<file path="src/rtl/dual_beam_trig_scaler_pkg.sv">
// Shared beam-trigger definitions: beam indices, threshold width, the threshold
// sequencer state type, and the magnitude-to-two's-complement helper.
package dual_beam_trig_scaler_pkg;

  localparam int BEAM_A   = 0;
  localparam int BEAM_B   = 1;
  localparam int NBEAMS   = 2;
  localparam int THRESH_W = 18;

  typedef enum logic [1:0] {
    ST_IDLE   = 2'd0,
    ST_LOAD   = 2'd1,
    ST_WAIT   = 2'd2,
    ST_COMMIT = 2'd3
  } thr_state_t;

  // The beam stage compares against a negative level, so the host magnitude is negated mod 2^18.
  function automatic logic [THRESH_W-1:0] thresh_neg(input logic [THRESH_W-1:0] mag);
    return (~mag) + THRESH_W'(1);
  endfunction

endpackage

</file>
<file path="src/rtl/dual_beam_trig_scaler_if.sv">
// Host threshold write port and the threshold load/commit bus toward the beam stage.
interface dual_beam_trig_scaler_if;
  import dual_beam_trig_scaler_pkg::*;

  // Write is a single-cycle strobe with no ready: it is taken only while busy_o=0
  // and silently dropped otherwise, so the host must watch busy_o before writing.
  logic                thresh_wr_i;
  logic [NBEAMS-1:0]   thresh_sel_i;
  logic [THRESH_W-1:0] thresh_dat_i;
  logic [THRESH_W-1:0] thresh_o;
  logic [NBEAMS-1:0]   thresh_ce_o;
  logic                update_o;
  logic                busy_o;

  modport master (
    output thresh_wr_i, thresh_sel_i, thresh_dat_i,
    input  thresh_o, thresh_ce_o, update_o, busy_o
  );

  modport slave (
    input  thresh_wr_i, thresh_sel_i, thresh_dat_i,
    output thresh_o, thresh_ce_o, update_o, busy_o
  );

endinterface

</file>
<file path="src/rtl/dual_beam_trig_scaler_holdoff.sv">
// One beam: trigger holdoff with a registered one-cycle output pulse, plus a
// saturating per-gate trigger counter latched on the period tick.
module trig_holdoff_scaler #(
  parameter int HOLDOFF   = 4,
  parameter int SCAL_BITS = 16
) (
  input  logic                 clk_i,
  input  logic                 rst_i,
  input  logic                 trig_i,
  input  logic                 tick_i,
  output logic                 trig_o,
  output logic [SCAL_BITS-1:0] scaler_o
);

  localparam int                   HW       = (HOLDOFF > 0) ? $clog2(HOLDOFF + 1) : 1;
  localparam logic [HW-1:0]        HOLD_LD  = HW'(HOLDOFF);
  localparam logic [SCAL_BITS-1:0] SCAL_MAX = '1;

  logic [HW-1:0]        r_hold;
  logic [SCAL_BITS-1:0] r_cnt;
  logic                 r_trig;
  logic [SCAL_BITS-1:0] r_scal;
  logic                 w_acc;
  logic [SCAL_BITS-1:0] w_cnt_inc;

  assign w_acc     = trig_i && (r_hold == '0);
  // The count including this cycle's acceptance, so a tick-cycle trigger lands in the latched value.
  assign w_cnt_inc = (w_acc && (r_cnt != SCAL_MAX)) ? r_cnt + SCAL_BITS'(1) : r_cnt;

  always_ff @(posedge clk_i) begin
    if (rst_i) begin
      r_hold <= '0;
      r_cnt  <= '0;
      r_trig <= 1'b0;
      r_scal <= '0;
    end else begin
      r_trig <= w_acc;
      if (w_acc) begin
        r_hold <= HOLD_LD;
      end else if (r_hold != '0) begin
        r_hold <= r_hold - HW'(1);
      end
      if (tick_i) begin
        r_scal <= w_cnt_inc;
        r_cnt  <= '0;
      end else begin
        r_cnt  <= w_cnt_inc;
      end
    end
  end

  assign trig_o   = r_trig;
  assign scaler_o = r_scal;

endmodule

</file>
<file path="src/rtl/dual_beam_trig_scaler.sv">
// Dual-beam trigger holdoff and gated scalers, with a threshold sequencer that
// commits new thresholds to the beam stage only on gate boundaries.
module dual_beam_trig_scaler
  import dual_beam_trig_scaler_pkg::*;
#(
  parameter int HOLDOFF     = 4,
  parameter int SCAL_BITS   = 16,
  parameter int PERIOD_BITS = 24
) (
  input  logic                   clk_i,
  input  logic                   rst_i,
  input  logic [NBEAMS-1:0]      trig_i,
  input  logic [PERIOD_BITS-1:0] period_i,
  output logic [NBEAMS-1:0]      trig_o,
  output logic [SCAL_BITS-1:0]   scalerA_o,
  output logic [SCAL_BITS-1:0]   scalerB_o,
  output logic                   scaler_valid_o,
  dual_beam_trig_scaler_if.slave tif,
  output thr_state_t             dbg_state_o
);

  logic [PERIOD_BITS-1:0] r_pcnt;
  logic [PERIOD_BITS-1:0] w_plast;
  logic                   w_tick;
  logic                   r_valid;
  logic [SCAL_BITS-1:0]   w_scal [NBEAMS];
  thr_state_t             r_state;
  thr_state_t             w_state_nxt;
  logic [NBEAMS-1:0]      r_mask;
  logic [THRESH_W-1:0]    r_thresh;

  // A zero period behaves as one, giving a tick every cycle.
  assign w_plast = (period_i == '0) ? '0 : period_i - PERIOD_BITS'(1);
  assign w_tick  = (r_pcnt >= w_plast);

  always_ff @(posedge clk_i) begin
    if (rst_i) begin
      r_pcnt  <= '0;
      r_valid <= 1'b0;
    end else begin
      r_pcnt  <= w_tick ? '0 : r_pcnt + PERIOD_BITS'(1);
      r_valid <= w_tick;
    end
  end

  for (genvar gb = 0; gb < NBEAMS; gb++) begin : g_beam
    trig_holdoff_scaler #(
      .HOLDOFF   (HOLDOFF),
      .SCAL_BITS (SCAL_BITS)
    ) u_beam (
      .clk_i    (clk_i),
      .rst_i    (rst_i),
      .trig_i   (trig_i[gb]),
      .tick_i   (w_tick),
      .trig_o   (trig_o[gb]),
      .scaler_o (w_scal[gb])
    );
  end

  assign scalerA_o      = w_scal[BEAM_A];
  assign scalerB_o      = w_scal[BEAM_B];
  assign scaler_valid_o = r_valid;

  always_ff @(posedge clk_i) begin
    if (rst_i) begin
      r_state  <= ST_IDLE;
      r_mask   <= '0;
      r_thresh <= '0;
    end else begin
      r_state <= w_state_nxt;
      if ((r_state == ST_IDLE) && tif.thresh_wr_i) begin
        r_mask   <= tif.thresh_sel_i;
        r_thresh <= thresh_neg(tif.thresh_dat_i);
      end
    end
  end

  always_comb begin
    w_state_nxt     = r_state;
    tif.thresh_o    = r_thresh;
    tif.thresh_ce_o = '0;
    tif.update_o    = 1'b0;
    tif.busy_o      = 1'b1;
    case (r_state)
      ST_IDLE: begin
        tif.busy_o = 1'b0;
        if (tif.thresh_wr_i) w_state_nxt = ST_LOAD;
      end
      ST_LOAD: begin
        tif.thresh_ce_o = r_mask;
        w_state_nxt     = ST_WAIT;
      end
      ST_WAIT: begin
        if (w_tick) w_state_nxt = ST_COMMIT;
      end
      ST_COMMIT: begin
        tif.update_o = 1'b1;
        w_state_nxt  = ST_IDLE;
      end
      default: w_state_nxt = ST_IDLE;
    endcase
  end

  assign dbg_state_o = r_state;

endmodule

</file>
<file path="src/flat_wrapper.sv">
// flat-port wrapper written by rule: the top's interface ports become plain ports
module dual_beam_trig_scaler_flat import dual_beam_trig_scaler_pkg::*;
#(
  parameter int HOLDOFF     = 4,
  parameter int SCAL_BITS   = 16,
  parameter int PERIOD_BITS = 24
)
  (clk_i, rst_i, trig_i, period_i, trig_o, scalerA_o, scalerB_o, scaler_valid_o, dbg_state_o, tif_thresh_wr_i, tif_thresh_sel_i, tif_thresh_dat_i, tif_thresh_o, tif_thresh_ce_o, tif_update_o, tif_busy_o);
  dual_beam_trig_scaler_if tif_i ();
  input  logic clk_i;
  input  logic rst_i;
  input  logic [NBEAMS-1:0] trig_i;
  input  logic [PERIOD_BITS-1:0] period_i;
  output logic [NBEAMS-1:0] trig_o;
  output logic [SCAL_BITS-1:0] scalerA_o;
  output logic [SCAL_BITS-1:0] scalerB_o;
  output logic scaler_valid_o;
  output thr_state_t dbg_state_o;
  input wire logic [$bits(tif_i.thresh_wr_i)-1:0] tif_thresh_wr_i;
  input wire logic [$bits(tif_i.thresh_sel_i)-1:0] tif_thresh_sel_i;
  input wire logic [$bits(tif_i.thresh_dat_i)-1:0] tif_thresh_dat_i;
  output wire logic [$bits(tif_i.thresh_o)-1:0] tif_thresh_o;
  output wire logic [$bits(tif_i.thresh_ce_o)-1:0] tif_thresh_ce_o;
  output wire logic [$bits(tif_i.update_o)-1:0] tif_update_o;
  output wire logic [$bits(tif_i.busy_o)-1:0] tif_busy_o;
  assign tif_i.thresh_wr_i = tif_thresh_wr_i;
  assign tif_i.thresh_sel_i = tif_thresh_sel_i;
  assign tif_i.thresh_dat_i = tif_thresh_dat_i;
  assign tif_thresh_o = tif_i.thresh_o;
  assign tif_thresh_ce_o = tif_i.thresh_ce_o;
  assign tif_update_o = tif_i.update_o;
  assign tif_busy_o = tif_i.busy_o;
  dual_beam_trig_scaler #(.HOLDOFF(HOLDOFF), .SCAL_BITS(SCAL_BITS), .PERIOD_BITS(PERIOD_BITS)) u_core (.clk_i(clk_i), .rst_i(rst_i), .trig_i(trig_i), .period_i(period_i), .trig_o(trig_o), .scalerA_o(scalerA_o), .scalerB_o(scalerB_o), .scaler_valid_o(scaler_valid_o), .tif(tif_i), .dbg_state_o(dbg_state_o));
endmodule
</file>
<file path="config.mk">
export PLATFORM = ihp-sg13g2
export DESIGN_NAME = dual_beam_trig_scaler_flat
export DESIGN_NICKNAME = d
export VERILOG_FILES = /design/src/rtl/dual_beam_trig_scaler_pkg.sv /design/src/rtl/dual_beam_trig_scaler_if.sv /design/src/rtl/dual_beam_trig_scaler_holdoff.sv /design/src/rtl/dual_beam_trig_scaler.sv /design/src/flat_wrapper.sv
export SDC_FILE = /design/constraint.sdc
export NUM_CORES = 1
export LEC_CHECK = 0
export BUFFER_PORTS_ARGS = -buffer_cell sg13g2_buf_2
export CORE_MARGIN = 24
export CORE_UTILIZATION = 60
export DETAILED_ROUTE_END_ITERATION = 8
export PLACE_DENSITY = 0.89
export SYNTH_ARGS = -nofsm -noshare
export SYNTH_HDL_FRONTEND = slang
export SYNTH_SLANG_ARGS = --single-unit
</file>
<file path="constraint.sdc">
create_clock -name clk_i -period 3.83 [get_ports clk_i]
set_input_delay 0.766 -clock clk_i [delete_from_list [all_inputs] [get_ports clk_i]]
set_output_delay 0.766 -clock clk_i [all_outputs]
set_load 0.05 [all_outputs]
</file>
==> results.md, run 1 <==
- Summing internal, switching and leakage power gives 3670 uW.
- The clock network fraction of design power is 47.0%.
- After detailed routing, the wire length on Metal2 is around 15000 um.
- The area of the die is about 39000 sq um.
- The final-layout fill cell count is 933.
- The routed design could run at a clock period as short as 2.90 ns.
- The starting density of the core is roughly 62%.
- The number of warnings issued by yosys is 1.
- The worst setup path is of the primary input to flop kind.
- In this run the post-CTS setup repair buffer count came out at 0.
- The first detailed-routing pass ran for 5 iterations.
- The routed length on Metal3 is 10200 um.
- After layout, the worst path uses 75.6% of the clock period.
- STA puts the critical path data required time at 4.07 ns.
- The internal power of the cells is 3030 uW.
- The total global routing track utilization is under 10%.
- The floorplan step set the die width to a little under 200 um.
- In this run the power density over the cells is approximately 230 nW/um^2.
- The delay of the slowest cell on the worst path is between 0.3 and 0.4 ns.
- At the worst endpoint, the arrival time is 3.14 ns.
- The count of pins over their slew limit is 0.
- Max-cap violations in this run came to 0.
- In this run the worst path has a maximum fanout of 8.
- Relative to the synthesized area, the layout overhead comes to 21.7%.
- The mean instance size in the synthesized netlist is 15.8 sq um.
- The total vias in the final route is a little over 6000.
- The run finished, with violations left.
- TritonCTS built the clock tree.
- In this run switching power makes up 17.3% of total power.
- The vertical die dimension is 197 um.
- Synthesis produced 841 cells.
- The slowest stage of the critical path is the sg13g2_nor4_2 cell.
- In the final timing run, aggregate negative setup slack is 0 ns.
- The initial DRC count is 306.
- The worst setup path is launched from a primary input.
- The static power due to leakage is 0.431 uW.
- In the synthesized netlist the dominant register cell turns out to be sg13g2_dfrbpq_1.
- The area used by sequential logic in the layout is 5830 sq um.
- Once layout is complete, the utilization of the core stands at 75.8%.
- The number of antenna violations at the first check in global routing is 0.
- The signal on the critical path passes through buf_2 -> nor4_2 -> nand2_1 -> nor4_2 -> mux2_1 -> a221oi_1 -> nand4_1 -> and4_1 -> a21oi_1 -> nand2_1 -> buf_4 -> buf_2 -> mux2_1.
- The sink count of the clock tree is 119.
- Buffers inserted to repair hold after CTS numbered 0.
- Setup repair after global routing left no endpoint under its margin.
- The estimated wirelength of the detail-placed design is 19300 um.
- Clock skew on the completed layout was measured at roughly 0.0074 ns.
- The critical path endpoint category is a flop.
- The setup slack at placement is between 0.5 and 0.6 ns.
- For the pin with the worst max-slew slack, the measured transition is 0.325 ns.
- The net count reported at finish is 1143.
- Row generation in the floorplan step produced 38 rows.
- The repair_antennas step left the layout with diodes totalling 0.
- The number of buffers inserted during clock tree synthesis is 49.
- The pin count of the biggest net entering global routing is 17.
- The via count of the first global-routing pass is 6365.
- The number of gates resized after CTS was 0.
- Dividing the detail-routed wire length by the instance count gives approximately 23 um.
- The final reports fail on max-fanout violations.
- The sequential element share of the synthesized area is 43.8%.
- The final setup violation count is 0.
- The tightest slew margin relative to the limit is 87.1%.
- The clock-pin slew reported for the worst setup and hold paths after clock tree synthesis is approximately 0.020 ns.
- The residual antenna-violating net count after detailed routing is 0.
- Summing all multi-input logic gate instances after layout gives 6500 sq um.
- The post-synthesis cell area is 13300 sq um.
- The total count of hold-check failures in the final report was 0.
- The cell at the root of the clock tree is sg13g2_buf_8.
- The number of register bits inferred by synthesis is 119.
- In the routed layout, each cell is associated on average with a via count of around 5.6.
- The top layer used by detailed routing is Metal5.
- The Metal4 wire length is 715 um.
- Summed over all layers, the routed wires come to 25500 um.
- The number of top-level design ports is 108.
- Based on the critical path, the design can be clocked at up to 0.345 GHz.
- In this run the number of H-tree levels came out at 5.
- The number of input and output port buffers inserted is 107.
- The number of max-fanout violations in the final report was 1.
- The clock tree buffer depth is 3.
- The clock network latency to the later pin of the worst-skew pair is 0.37 ns.
- At the end of routability-driven placement, the weighted congestion stood at 0.563.
- Cells with a size suffix above 1 make up 19.0% of the layout.
- The tap cell instance count is 0.
- The first global-routing pass estimated 40500 um of wire.
- The portion of total power attributed to combinational logic is 5.6%.
- The path class of the tightest hold or removal check is flop to flop.
- The number of different library cells used by synthesis comes to 35.
- Setup slack on the critical path of the routed design comes to 0.933 ns.
- In this run the standard cell core region covers 21400 sq um.
- The post-route DRC violation count is 0.
- IR analysis of the VDD net gives a maximum drop of 2500 uV.
- The final global-route overflow total is 0.
- The net load switching power is 636 uW.
- Sequential cells account for 47.4% of the total power.
[power by group through the flow]
| stage | registers, uW | logic (uW) | clock network, uW |
|---|---|---|---|
| floorplan | 1770 | 127 | 0 |
| global placement | 1750 | 195 | 0 |
| detailed placement | 1750 | 198 | 0 |
| CTS | 1740 | 202 | 1740 |
| global route | 1740 | 225 | 1800 |
| finish | 1740 | 205 | 1720 |
[logic make-up (layout without fill, tap and decap cells)]
family | after synthesis | after routing | share of synthesized area, %
muxes | 35 | 35 | 4.77
xor gates and xnor gates | 71 | 71 | 7.74
other | 1 | 119 | 0.0545
DFF | 119 | 119 | 43.8
buffers and inverters | 97 | 239 | 7.36
AOI/OAI and AO/OA | 108 | 108 | 8.08
and+or+nand+nor | 410 | 410 | 28.2
[sequential cells by signal, summed over array words and instances, names as in the netlist]
signal / cells
u_core.r_pcnt: 24
u_core.r_mask: 2
u_core.tif.thresh_o: 18
u_core.scaler_valid_o: 1
u_core.g_beam.u_beam.r_cnt: 32
u_core.g_beam.u_beam.r_hold: 6
u_core.g_beam.u_beam.scaler_o: 32
u_core.g_beam.u_beam.trig_o: 2
u_core.dbg_state_o: 2
[metal layers]
metal | GRT usage [%] | up-vias
Metal5 | 0 | -
Metal4 | 0.148 | 2
Metal3 | 12.7 | 145
Metal2 | 23.7 | 2771
Metal1 | - | 3296
[cells in the mapped netlist (23+ instances only)]
cell               n  share of area, %
sg13g2_nand2_1    70               3.8
sg13g2_nor2b_1    43               2.9
sg13g2_and2_1     23               1.6
sg13g2_dfrbpq_1  119                44
sg13g2_nor2_2     40               3.3
sg13g2_xnor2_1    39               4.3
sg13g2_nor3_1     26               1.8
sg13g2_a21oi_1    38               2.6
sg13g2_mux2_1     35               4.8
sg13g2_nor2_1     96               5.2
sg13g2_inv_1      31               1.3
sg13g2_xor2_1     32               3.5
sg13g2_o21ai_1    43               2.9
sg13g2_buf_1      48               2.6
[per-stage QoR]
stage | hold slack (ns) | instance area, sq um | instances
floorplan | 0.265 | 14200 | 959
global placement | 0.278 | 14700 | 1043
detailed placement | 0.286 | 14700 | 1043
CTS | 0.291 | 16200 | 1101
global route | 0.304 | 16200 | 1101
finish | 0.288 | 16200 | 1101
[path summary, 6_finish.rpt]
path,depth (start not counted),slack [ns],from,end
hold / removal,2,0.29,u_core.tif.thresh_o[12],u_core.tif.thresh_o[12]
hold reg to reg,2,0.29,u_core.tif.thresh_o[12],u_core.tif.thresh_o[12]
setup / recovery,13,0.93,period_i[10],u_core.g_beam[0].u_beam.scaler_o[9]
setup reg to reg,12,1.62,u_core.r_pcnt[17],u_core.g_beam[0].u_beam.scaler_o[9]
[cell type report]
class	count	share of cell area (%)
Clock inverter	9	0.302
Multi-Input combinational cell	624	40.1
Tie cell	119	5.33
Clock buffer	49	9.28
Timing Repair Buffer	150	7.99
Sequential cell	119	36.0
Inverter	31	1.04
[cells in the final DEF (no fill, tap or decap)]
| master | netlist | layout |
|---|---|---|
| sg13g2_and4_1 | 5 | 5 |
| sg13g2_nor2_2 | 40 | 40 |
| sg13g2_nor3_1 | 26 | 26 |
| sg13g2_nand2_1 | 70 | 70 |
| sg13g2_buf_2 | 3 | 110 |
| sg13g2_xnor2_1 | 39 | 39 |
| sg13g2_dfrbpq_1 | 119 | 119 |
| sg13g2_nor4_2 | 4 | 4 |
| sg13g2_nand3b_1 | 12 | 12 |
| sg13g2_or2_1 | 8 | 8 |
| sg13g2_buf_8 | 7 | 33 |
| sg13g2_tiehi | 1 | 119 |
| sg13g2_a21o_1 | 8 | 8 |
| sg13g2_and3_1 | 7 | 7 |
| sg13g2_o21ai_1 | 43 | 43 |
| sg13g2_nor2b_1 | 43 | 43 |
| sg13g2_nor3_2 | 4 | 4 |
| sg13g2_mux2_1 | 35 | 35 |
| sg13g2_nand4_1 | 19 | 19 |
| sg13g2_buf_16 | 5 | 16 |
| sg13g2_nor2_1 | 96 | 96 |
| sg13g2_nand2_2 | 1 | 1 |
| sg13g2_xor2_1 | 32 | 32 |
| sg13g2_buf_1 | 48 | 39 |
| sg13g2_nand2b_1 | 17 | 17 |
| sg13g2_a22oi_1 | 10 | 10 |
| sg13g2_a221oi_1 | 9 | 9 |
| sg13g2_buf_4 | 3 | 1 |
| sg13g2_nor4_1 | 8 | 8 |
| sg13g2_a21oi_1 | 38 | 38 |
| sg13g2_or4_1 | 5 | 5 |
| sg13g2_or3_1 | 3 | 3 |
| sg13g2_inv_1 | 31 | 40 |
| sg13g2_and2_1 | 23 | 23 |
| sg13g2_nand3_1 | 19 | 19 |
[critical path: cells and delay by family]
kind / cells / cell delay [ns]
and+or+nand+nor: 6 / 1.30
AOI/OAI and AO/OA: 2 / 0.26
buffers and inverters: 3 / 0.43
muxes: 2 / 0.37
Power figures use the tool's default switching activity.
==> run 2, diff against run 1 <==
- ABC_AREA: not set -> 1
- CORE_UTILIZATION: 60 -> 57
- PLACE_DENSITY: 0.89 -> 0.87
- clock period: 3.83 -> 2.7 ns (I/O delays scaled with it)
==> run 2 against run 1 <==
The run still ends with max-fanout violations unresolved. Clock power up 42%. Non-clock buffer count up 29. Register-to-register slack worse by 1.5 ns. Sequential power up 48%. Critical endpoint is now u_core.r_pcnt[23]. Largest cell class is now registers. Highest routed layer unchanged.
==> results.md, run 2 <==
- The number of antenna violations at the first check in global routing came to 0 (unchanged).
- The post-route fraction of the period consumed by the critical path is 93.8%.
- The worst clock skew is 0.00936 ns (+0.00198 ns).
- The static power due to leakage is 0.403 uW (-6.5%).
- The pin count of the biggest net entering global routing was 17 (unchanged).
- The starting density of the core is 58.6% (-3.7 points).
- For hold timing, the worst endpoint is u_core.r_mask[0].
- The total wirelength of the detailed-routed design is 23700 um (-7.1%).
- The total global routing track utilization is 8.64% (-0.19 points).
- The final setup violation count is 0 (unchanged).
- For the finished layout, the period the worst path requires is roughly 2.5 ns.
- The number of input and output port buffers inserted is 107 (unchanged).
- The smallest hold slack is 0.294 ns (+0.00588 ns).
- The start-to-end type of the worst setup path is flop to flop.
- The capture point of the worst reg-to-reg path is u_core.r_pcnt[23].
- The detail-routed net length per standard cell was 21.5 um (-7.3%).
- The number of rows in the core area is 37 (-2.6%).
- The peak supply drop came to 7640 uV (+210%).
- The estimated wirelength of the detail-placed design is 17800 um (-7.5%).
- The total vias in the final route is 5938 (-4.4%).
- The final antenna diode count is 0 (unchanged).
- The leading area contributor after synthesis is sg13g2_dfrbpq_1.
- The area used by sequential logic in the layout is 5830 sq um (unchanged).
- TritonCTS built the clock tree.
- The area used by multi-input combinational logic is 5140 sq um (-21%).
- The final-layout fill cell count is 824 (-12%).
- The critical path endpoint category is a flop.
- The clock tree buffer depth was 3 (unchanged).
- The number of warnings issued by yosys was 1 (unchanged).
- The final global-route overflow total is 0 (unchanged).
- The sink count of the clock tree is 119 (unchanged).
- The startpoint of the most critical register-to-register path is u_core.r_pcnt[0].
- The total of hold buffers inserted after clock tree synthesis is 0 (unchanged).
- The layout cell share with drive strength beyond 1 came to 17.0% (-1.9 points).
- The residual antenna-violating net count after detailed routing came to 0 (unchanged).
- The distinct cell type count after synthesis is 26 (-26%).
- The clock-pin slew reported for the worst setup and hold paths after clock tree synthesis is 0.02 ns (about the same).
- The number of buffers inserted during clock tree synthesis is 49 (unchanged).
- In the layout the commonest cells are sg13g2_nand2_1 (123), sg13g2_dfrbpq_1 (119), sg13g2_tiehi (119).
- The worst min-delay path startpoint is u_core.r_mask[0].
- The initial DRC count was 421 (+38%).
- The length of routed wiring on Metal2 came to 12600 um (-13%).
- The cell count after synthesis is 783 (-6.9%).
- The number of register bits inferred by synthesis is 119 (unchanged).
- Among all flip-flop cells after synthesis, the most frequent one is sg13g2_dfrbpq_1.
- The depth of the worst register-to-register path is 19 (+7).
- The growth of design area from synthesis to finish is 31.3%.
- The class of the tightest hold or removal check is flop to flop.
- The final weighted congestion of routability-driven global placement is 0.551 (-2.2%).
- Clock tree synthesis selected as its root buffer the cell sg13g2_buf_8.
- The count of TritonRoute iterations in the first routing pass is 4 (-1).
- The cell count of the worst hold path is 2 (unchanged).
- The tightest slew margin relative to the limit was 85.5% (-1.6 points).
- The routed length on Metal3 came to 10000 um (-1.7%).
- The horizontal extent of the die came to 191 um (-2.8%).
- By area the synthesized netlist is led by sg13g2_dfrbpq_1 (50%), sg13g2_nand2_1 (7.7%), sg13g2_xnor2_1 (6.1%).
- The most instantiated library cell after synthesis is sg13g2_nand2_1.
- The vertical die dimension was 191 um (-2.8%).
- Sorting the synthesized cells by how often they occur yields sg13g2_nand2_1 (125), sg13g2_dfrbpq_1 (119), sg13g2_inv_1 (80).
- The worst setup path is launched from a flop.
- The mean instance size in the synthesized netlist is 15.0 sq um (-5.5%).
- The peak fanout along the critical path is 4 (-4).
- The global-route wire length before repair is 36700 um (-9.4%).
- The net count reported at finish is 1145 (+0.17%).
- The top cell type's share of synthesized area is 49.8% (+6.0 points).
- The number of max-capacitance violations reported is 0 (unchanged).
- The area of the die is 36600 sq um (-5.6%).
- The H-tree level count was 5 (unchanged).
- The sequential element share of the synthesized area is 49.8% (+6.0 points).
- The clock network latency to the later pin of the worst-skew pair is 0.37 ns (about the same).
- The flow ran to the end, but the final reports show violations.
- The most common library cell in the layout ignoring fill and taps is sg13g2_nand2_1.
- The number of top-level design ports is 108 (unchanged).
- The checks that failed: max-fanout violations.
- The total chip power is 5430 uW (+48%).
- The post-route DRC violation count was 0 (unchanged).
- The data arrival time of the worst path is 2.78 ns (-0.36 ns).
- The number of vias per cell after detailed routing is 5.38 (-4.6%).
- The required time at the worst-slack endpoint is 2.94 ns (-1.13 ns).
- The power density over cell area is 353 nW/um^2 (+56%).
- The count of pins over their slew limit came to 0 (unchanged).
- The slew of the pin with the lowest slew margin came to 0.364 ns (+0.0393 ns).
- The total count of hold-check failures in the final report was 0 (unchanged).
- The Metal4 wire length came to 1020 um (+43%).
- The worst-case register-to-register setup slack came to 0.17 ns (-1.45 ns).
- The post-synthesis cell area was 11700 sq um (-12%).
- The tap cell instance count was 0 (unchanged).
- The number of max-fanout violations in the final report is 1 (unchanged).
- The placeable core region was 20000 sq um (-6.4%).
- The top achievable clock speed is approximately 0.39 GHz.
- The via count of the first global-routing pass is 5918 (-7.0%).
run 2: changes by cell type after synthesis, sizes merged, moves of 12 or more:
cell,change
mux2,-35
buf,-31
nand2,+58
nand3,+49
nand3b,-12
nor2,-68
nand4,+20
inv,+50
and2,-21
xor2,-15
run 2: area by class of cell:
cell class | instances | share of cell area [%]
flip-flops and latches | 119 | 37.9
multi-input cells | 547 | 33.4
clock buffers | 49 | 9.78
clock inverters | 9 | 0.318
repair buffers | 179 | 10.1
tie cells | 119 | 5.61
inverters | 81 | 2.88
run 2: critical path, stage by stage, from the launching register on:
cell,delay (ns)
sg13g2_dfrbpq_1,0.22
sg13g2_nand2_2,0.11
sg13g2_nor2_2,0.10
sg13g2_nand2_2,0.07
sg13g2_nor2_2,0.07
sg13g2_nand2_1,0.12
sg13g2_nor2_2,0.11
sg13g2_nand2_2,0.08
sg13g2_nor2_2,0.08
sg13g2_nand2_1,0.10
sg13g2_nor2_2,0.11
sg13g2_nand3_1,0.15
sg13g2_nor3_2,0.14
sg13g2_nand2_2,0.10
sg13g2_nor3_2,0.14
sg13g2_nand3_1,0.24
sg13g2_nor3_2,0.19
sg13g2_nand2_1,0.10
sg13g2_xnor2_1,0.11
sg13g2_nor2_1,0.07
run 2: power by group:
| part | switching [uW] | internal (uW) | total, uW |
|---|---|---|---|
| Combinational | 260 | 147 | 407 |
| Sequential | 47.7 | 2530 | 2580 |
| Clock | 680 | 1760 | 2440 |
run 2: cell families (layout without fill, tap and decap cells):
group	after synthesis	in the layout	share of synthesized area (%)
compound gates	81	81	6.35
xor+xnor	66	66	8.18
buf+inv	116	318	6.44
flops	119	119	49.8
other cells	1	119	0.0619
simple gates	400	400	29.2
run 2: worst max path at each step:
| stage | start | to | slack, ns |
|---|---|---|---|
| final | u_core.r_pcnt[0] | u_core.r_pcnt[23] | 0.17 |
| after global routing | u_core.r_pcnt[0] | u_core.r_pcnt[23] | -0.03 |
| after CTS | u_core.r_pcnt[0] | u_core.r_pcnt[23] | 0.08 |
| after detailed placement | period_i[1] | u_core.g_beam[0].u_beam.scaler_o[5] | -0.06 |
| after global placement | period_i[1] | u_core.g_beam[1].u_beam.scaler_o[6] | 0.02 |
| after floorplan | period_i[1] | u_core.g_beam[0].u_beam.r_cnt[14] | 0.12 |
run 2: stage by stage:
stage | setup TNS (ns) | cell area (sq um) | utilization, % | std cells | worst slack (ns)
2_1_floorplan | 0 | 12600 | - | 901 | 0.124
3_3_place_gp | 0 | 13800 | 68.8 | 1039 | 0.0196
3_5_place_dp | -0.895 | 13800 | 68.8 | 1039 | -0.0565
4_1_cts | 0 | 15300 | 76.6 | 1097 | 0.0772
5_1_grt | -0.0629 | 15400 | 76.9 | 1103 | -0.0343
6_report | 0 | 15400 | 76.9 | 1103 | 0.167
run 2: timing repair:
action	4_1_cts	5_1_grt
setup buffers	0	6
pin swaps	0	4
endpoints found under the setup margin	1	3
endpoints found under the hold margin	0	0
resized for setup	1	3
run 2: metal layers:
layer,part of all wire [%],GRT usage (%)
Metal5,0.16,0
Metal4,4.3,0.0979
Metal3,42,13.2
Metal2,53,22.3
==> run 3, diff against run 2 <==
- CORE_ASPECT_RATIO: not set -> 0.6
==> run 3 against run 2 <==
The run still ends with max-fanout violations unresolved. Core utilization grew 2.8 points. Clock power barely moved. Critical path depth is 10 higher. Global-route usage hardly changed. Critical path type is now primary input to flop. Largest power group unchanged.
==> results.md, run 3 (synthesis results as in run 2) <==
- The total chip power is 5430 uW (about the same).
- The depth of the worst register-to-register path is 19 (unchanged).
- The total wirelength of the detailed-routed design is 24300 um (+2.8%).
- The number of max-fanout violations in the final report is 1 (unchanged).
- The peak supply drop came to 7110 uV (-6.9%).
- The area of the die was 37100 sq um (+1.2%).
- The total negative setup slack is 0 ns (unchanged).
- The detail-routed net length per standard cell is 21.7 um (+1.0%).
- The total vias in the final route is 5992 (+0.91%).
- The clock-pin slew reported for the worst setup and hold paths after clock tree synthesis is 0.02 ns (about the same).
- The start-to-end type of the worst setup path is primary input to flop.
- The worst-case register-to-register setup slack is 0.23 ns (+0.06 ns).
- The count of pins over their slew limit is 0 (unchanged).
- The final reports fail on max-fanout violations.
- The tap cell instance count was 0 (unchanged).
- The peak fanout along the critical path is 8 (+4).
- The via count of the first global-routing pass was 6125 (+3.5%).
- The capture point of the worst reg-to-reg path is u_core.r_pcnt[23].
- The minimum clock period was 2.51 ns (-0.0185 ns).
- The H-tree level count is 5 (unchanged).
- The delay of the slowest cell on the worst path is 0.13 ns (-0.11 ns).
- The placeable core region is 19600 sq um (-2.2%).
- The residual antenna-violating net count after detailed routing came to 0 (unchanged).
- The cell count of the worst hold path is 2 (unchanged).
- The count of TritonRoute iterations in the first routing pass came to 5 (+1).
- The global-route wire length before repair is 38200 um (+4.1%).
- The estimated wirelength of the detail-placed design came to 17900 um (+0.23%).
- The data arrival time of the worst path is 2.74 ns (-0.04 ns).
- The run finished, with violations left.
- The final global-route overflow total came to 0 (unchanged).
- The post-route DRC violation count was 0 (unchanged).
- The post-route fraction of the period consumed by the critical path is 93.1% (-0.69 points).
- The slew of the pin with the lowest slew margin is 0.328 ns (-0.0358 ns).
- The power density over cell area was 348 nW/um^2 (-1.3%).
- The routed length on Metal3 was 10600 um (+6.1%).
- The final setup violation count is 0 (unchanged).
- The required time at the worst-slack endpoint was 2.92 ns (-0.02 ns).
- The type of origin of the critical path is a primary input.
- The total placed instance area is 13900 sq um (+0.61%).
- The top achievable clock speed is 0.398 GHz (+0.74%).
- The clock network latency to the later pin of the worst-skew pair came to 0.36 ns (about the same).
- The static power due to leakage is 0.367 uW (-9.1%).
- The number of max-capacitance violations reported came to 0 (unchanged).
- The final antenna diode count is 0 (unchanged).
- The smallest setup slack after layout is 0.185 ns (+0.0185 ns).
- The total count of hold-check failures in the final report is 0 (unchanged).
- Leaving out fill and tap cells, the most frequent cell in the layout is sg13g2_nand2_1.
- The startpoint of the most critical register-to-register path is u_core.r_pcnt[0].
- The worst min-delay path startpoint is u_core.tif.thresh_o[0].
- In the layout the commonest cells are sg13g2_nand2_1 (124), sg13g2_dfrbpq_1 (119), sg13g2_tiehi (119).
- The length of routed wiring on Metal2 is 12700 um (+1.1%).
- The number of top-level design ports is 108 (unchanged).
- The number of buffers inserted during clock tree synthesis is 49 (unchanged).
- The worst clock skew is 0.00998 ns (+0.000618 ns).
- The pin count of the biggest net entering global routing is 17 (unchanged).
- The horizontal extent of the die is 233 um (+22%).
- The initial DRC count came to 332 (-21%).
- The cell count after placement was 1042 (+0.29%).
- Relative to the synthesized area, the layout overhead comes to 33.1%.
- The tightest slew margin relative to the limit is 86.9% (+1.4 points).
- The number of antenna violations at the first check in global routing is 0 (unchanged).
- The final weighted congestion of routability-driven global placement is 0.551 (about the same).
- The vertical die dimension is 159 um (-17%).
- The number of vias per cell after detailed routing was 5.34 (-0.80%).
- The critical path endpoint category is a flop.
- The layout cell share with drive strength beyond 1 came to 16.8% (-0.29 points).
- The clock tree from TritonCTS is done.
- The most repeated library cell on the critical path is sg13g2_buf_1.
- The clock tree buffer depth is 3 (unchanged).
- The total non-filler cell area in the finished layout was 15600 sq um (+1.4%).
- The setup slack at placement was -0.161 ns (-0.104 ns).
- The number of input and output port buffers inserted is 107 (unchanged).
- The total global routing track utilization is 8.66% (+0.023 points).
- The Metal4 wire length was 900 um (-12%).
- The count of placed standard cells in the final layout, fillers left out is 1122 (+1.7%).
- The number of rows in the core area came to 28 (-24%).
- The starting density of the core was 59.9% (+1.3 points).
- The cell at the root of the clock tree is sg13g2_buf_8.
- The path class of the tightest hold or removal check is flop to flop.
- The sink count of the clock tree is 119 (unchanged).
- The net count reported at finish is 1164 (+1.7%).
- The cell at the slowest stage of the critical path is sg13g2_buf_8.
- The worst-case hold path end point is u_core.tif.thresh_o[0].
## run 3: changes by cell type in the layout (fill, tap and decap cells not counted), sizes merged
cell,before,now
buf,228,247
## run 3: critical path: cells and delay by family
family,cells,cell delay (ns)
and+or+nand+nor,16,1.18
buffers and inverters,12,0.93
AOI/OAI and AO/OA,1,0.08
## run 3: worst max-delay path by stage
stage	start	to	slack [ns]
final	period_i[1]	u_core.g_beam[0].u_beam.r_cnt[11]	0.19
after global routing	period_i[1]	u_core.g_beam[1].u_beam.scaler_o[9]	-0.08
after detailed placement	period_i[1]	u_core.r_pcnt[0]	-0.16
after CTS	period_i[1]	u_core.g_beam[0].u_beam.r_cnt[11]	0.16
after floorplan	period_i[1]	u_core.g_beam[0].u_beam.r_cnt[14]	0.12
after global placement	period_i[1]	u_core.r_pcnt[16]	-0.06
## run 3: report_power, final
part,internal (uW),switching [uW],total (uW)
registers,2530,49.7,2580
clock network,1760,678,2440
logic,151,261,412
## run 3: timing repair
| action | 4_1_cts | 5_1_grt |
|---|---|---|
| resized for setup | 0 | 6 |
| setup endpoints to repair | 0 | 74 |
| hold buffers | 0 | 0 |
| setup buffers | 0 | 22 |
## run 3: stage by stage
step                hold WS (ns)  utilization, %
floorplan                  0.266               -
global placement           0.276            70.8
detailed placement         0.280            70.8
CTS                        0.287            78.8
global route               0.310            79.7
finish                     0.287            79.7
## run 3: routing by layer
layer	up-vias	part of all wire, %	GRT usage (%)
Metal1	3191	-	-
Metal2	2629	52	21.4
Metal3	168	44	14.0
Metal4	4	3.7	0
Metal5	-	0.30	0
## run 3: area by class of cell
cell class / instances / area [sq um]
timing repair buffer: 198 / 1750
inverter: 81 / 443
clock buffer: 49 / 1500
tie: 119 / 864
fill: 784 / 3970
multi-input combinational: 547 / 5150
sequential: 119 / 5830
clock inverter: 9 / 49.0
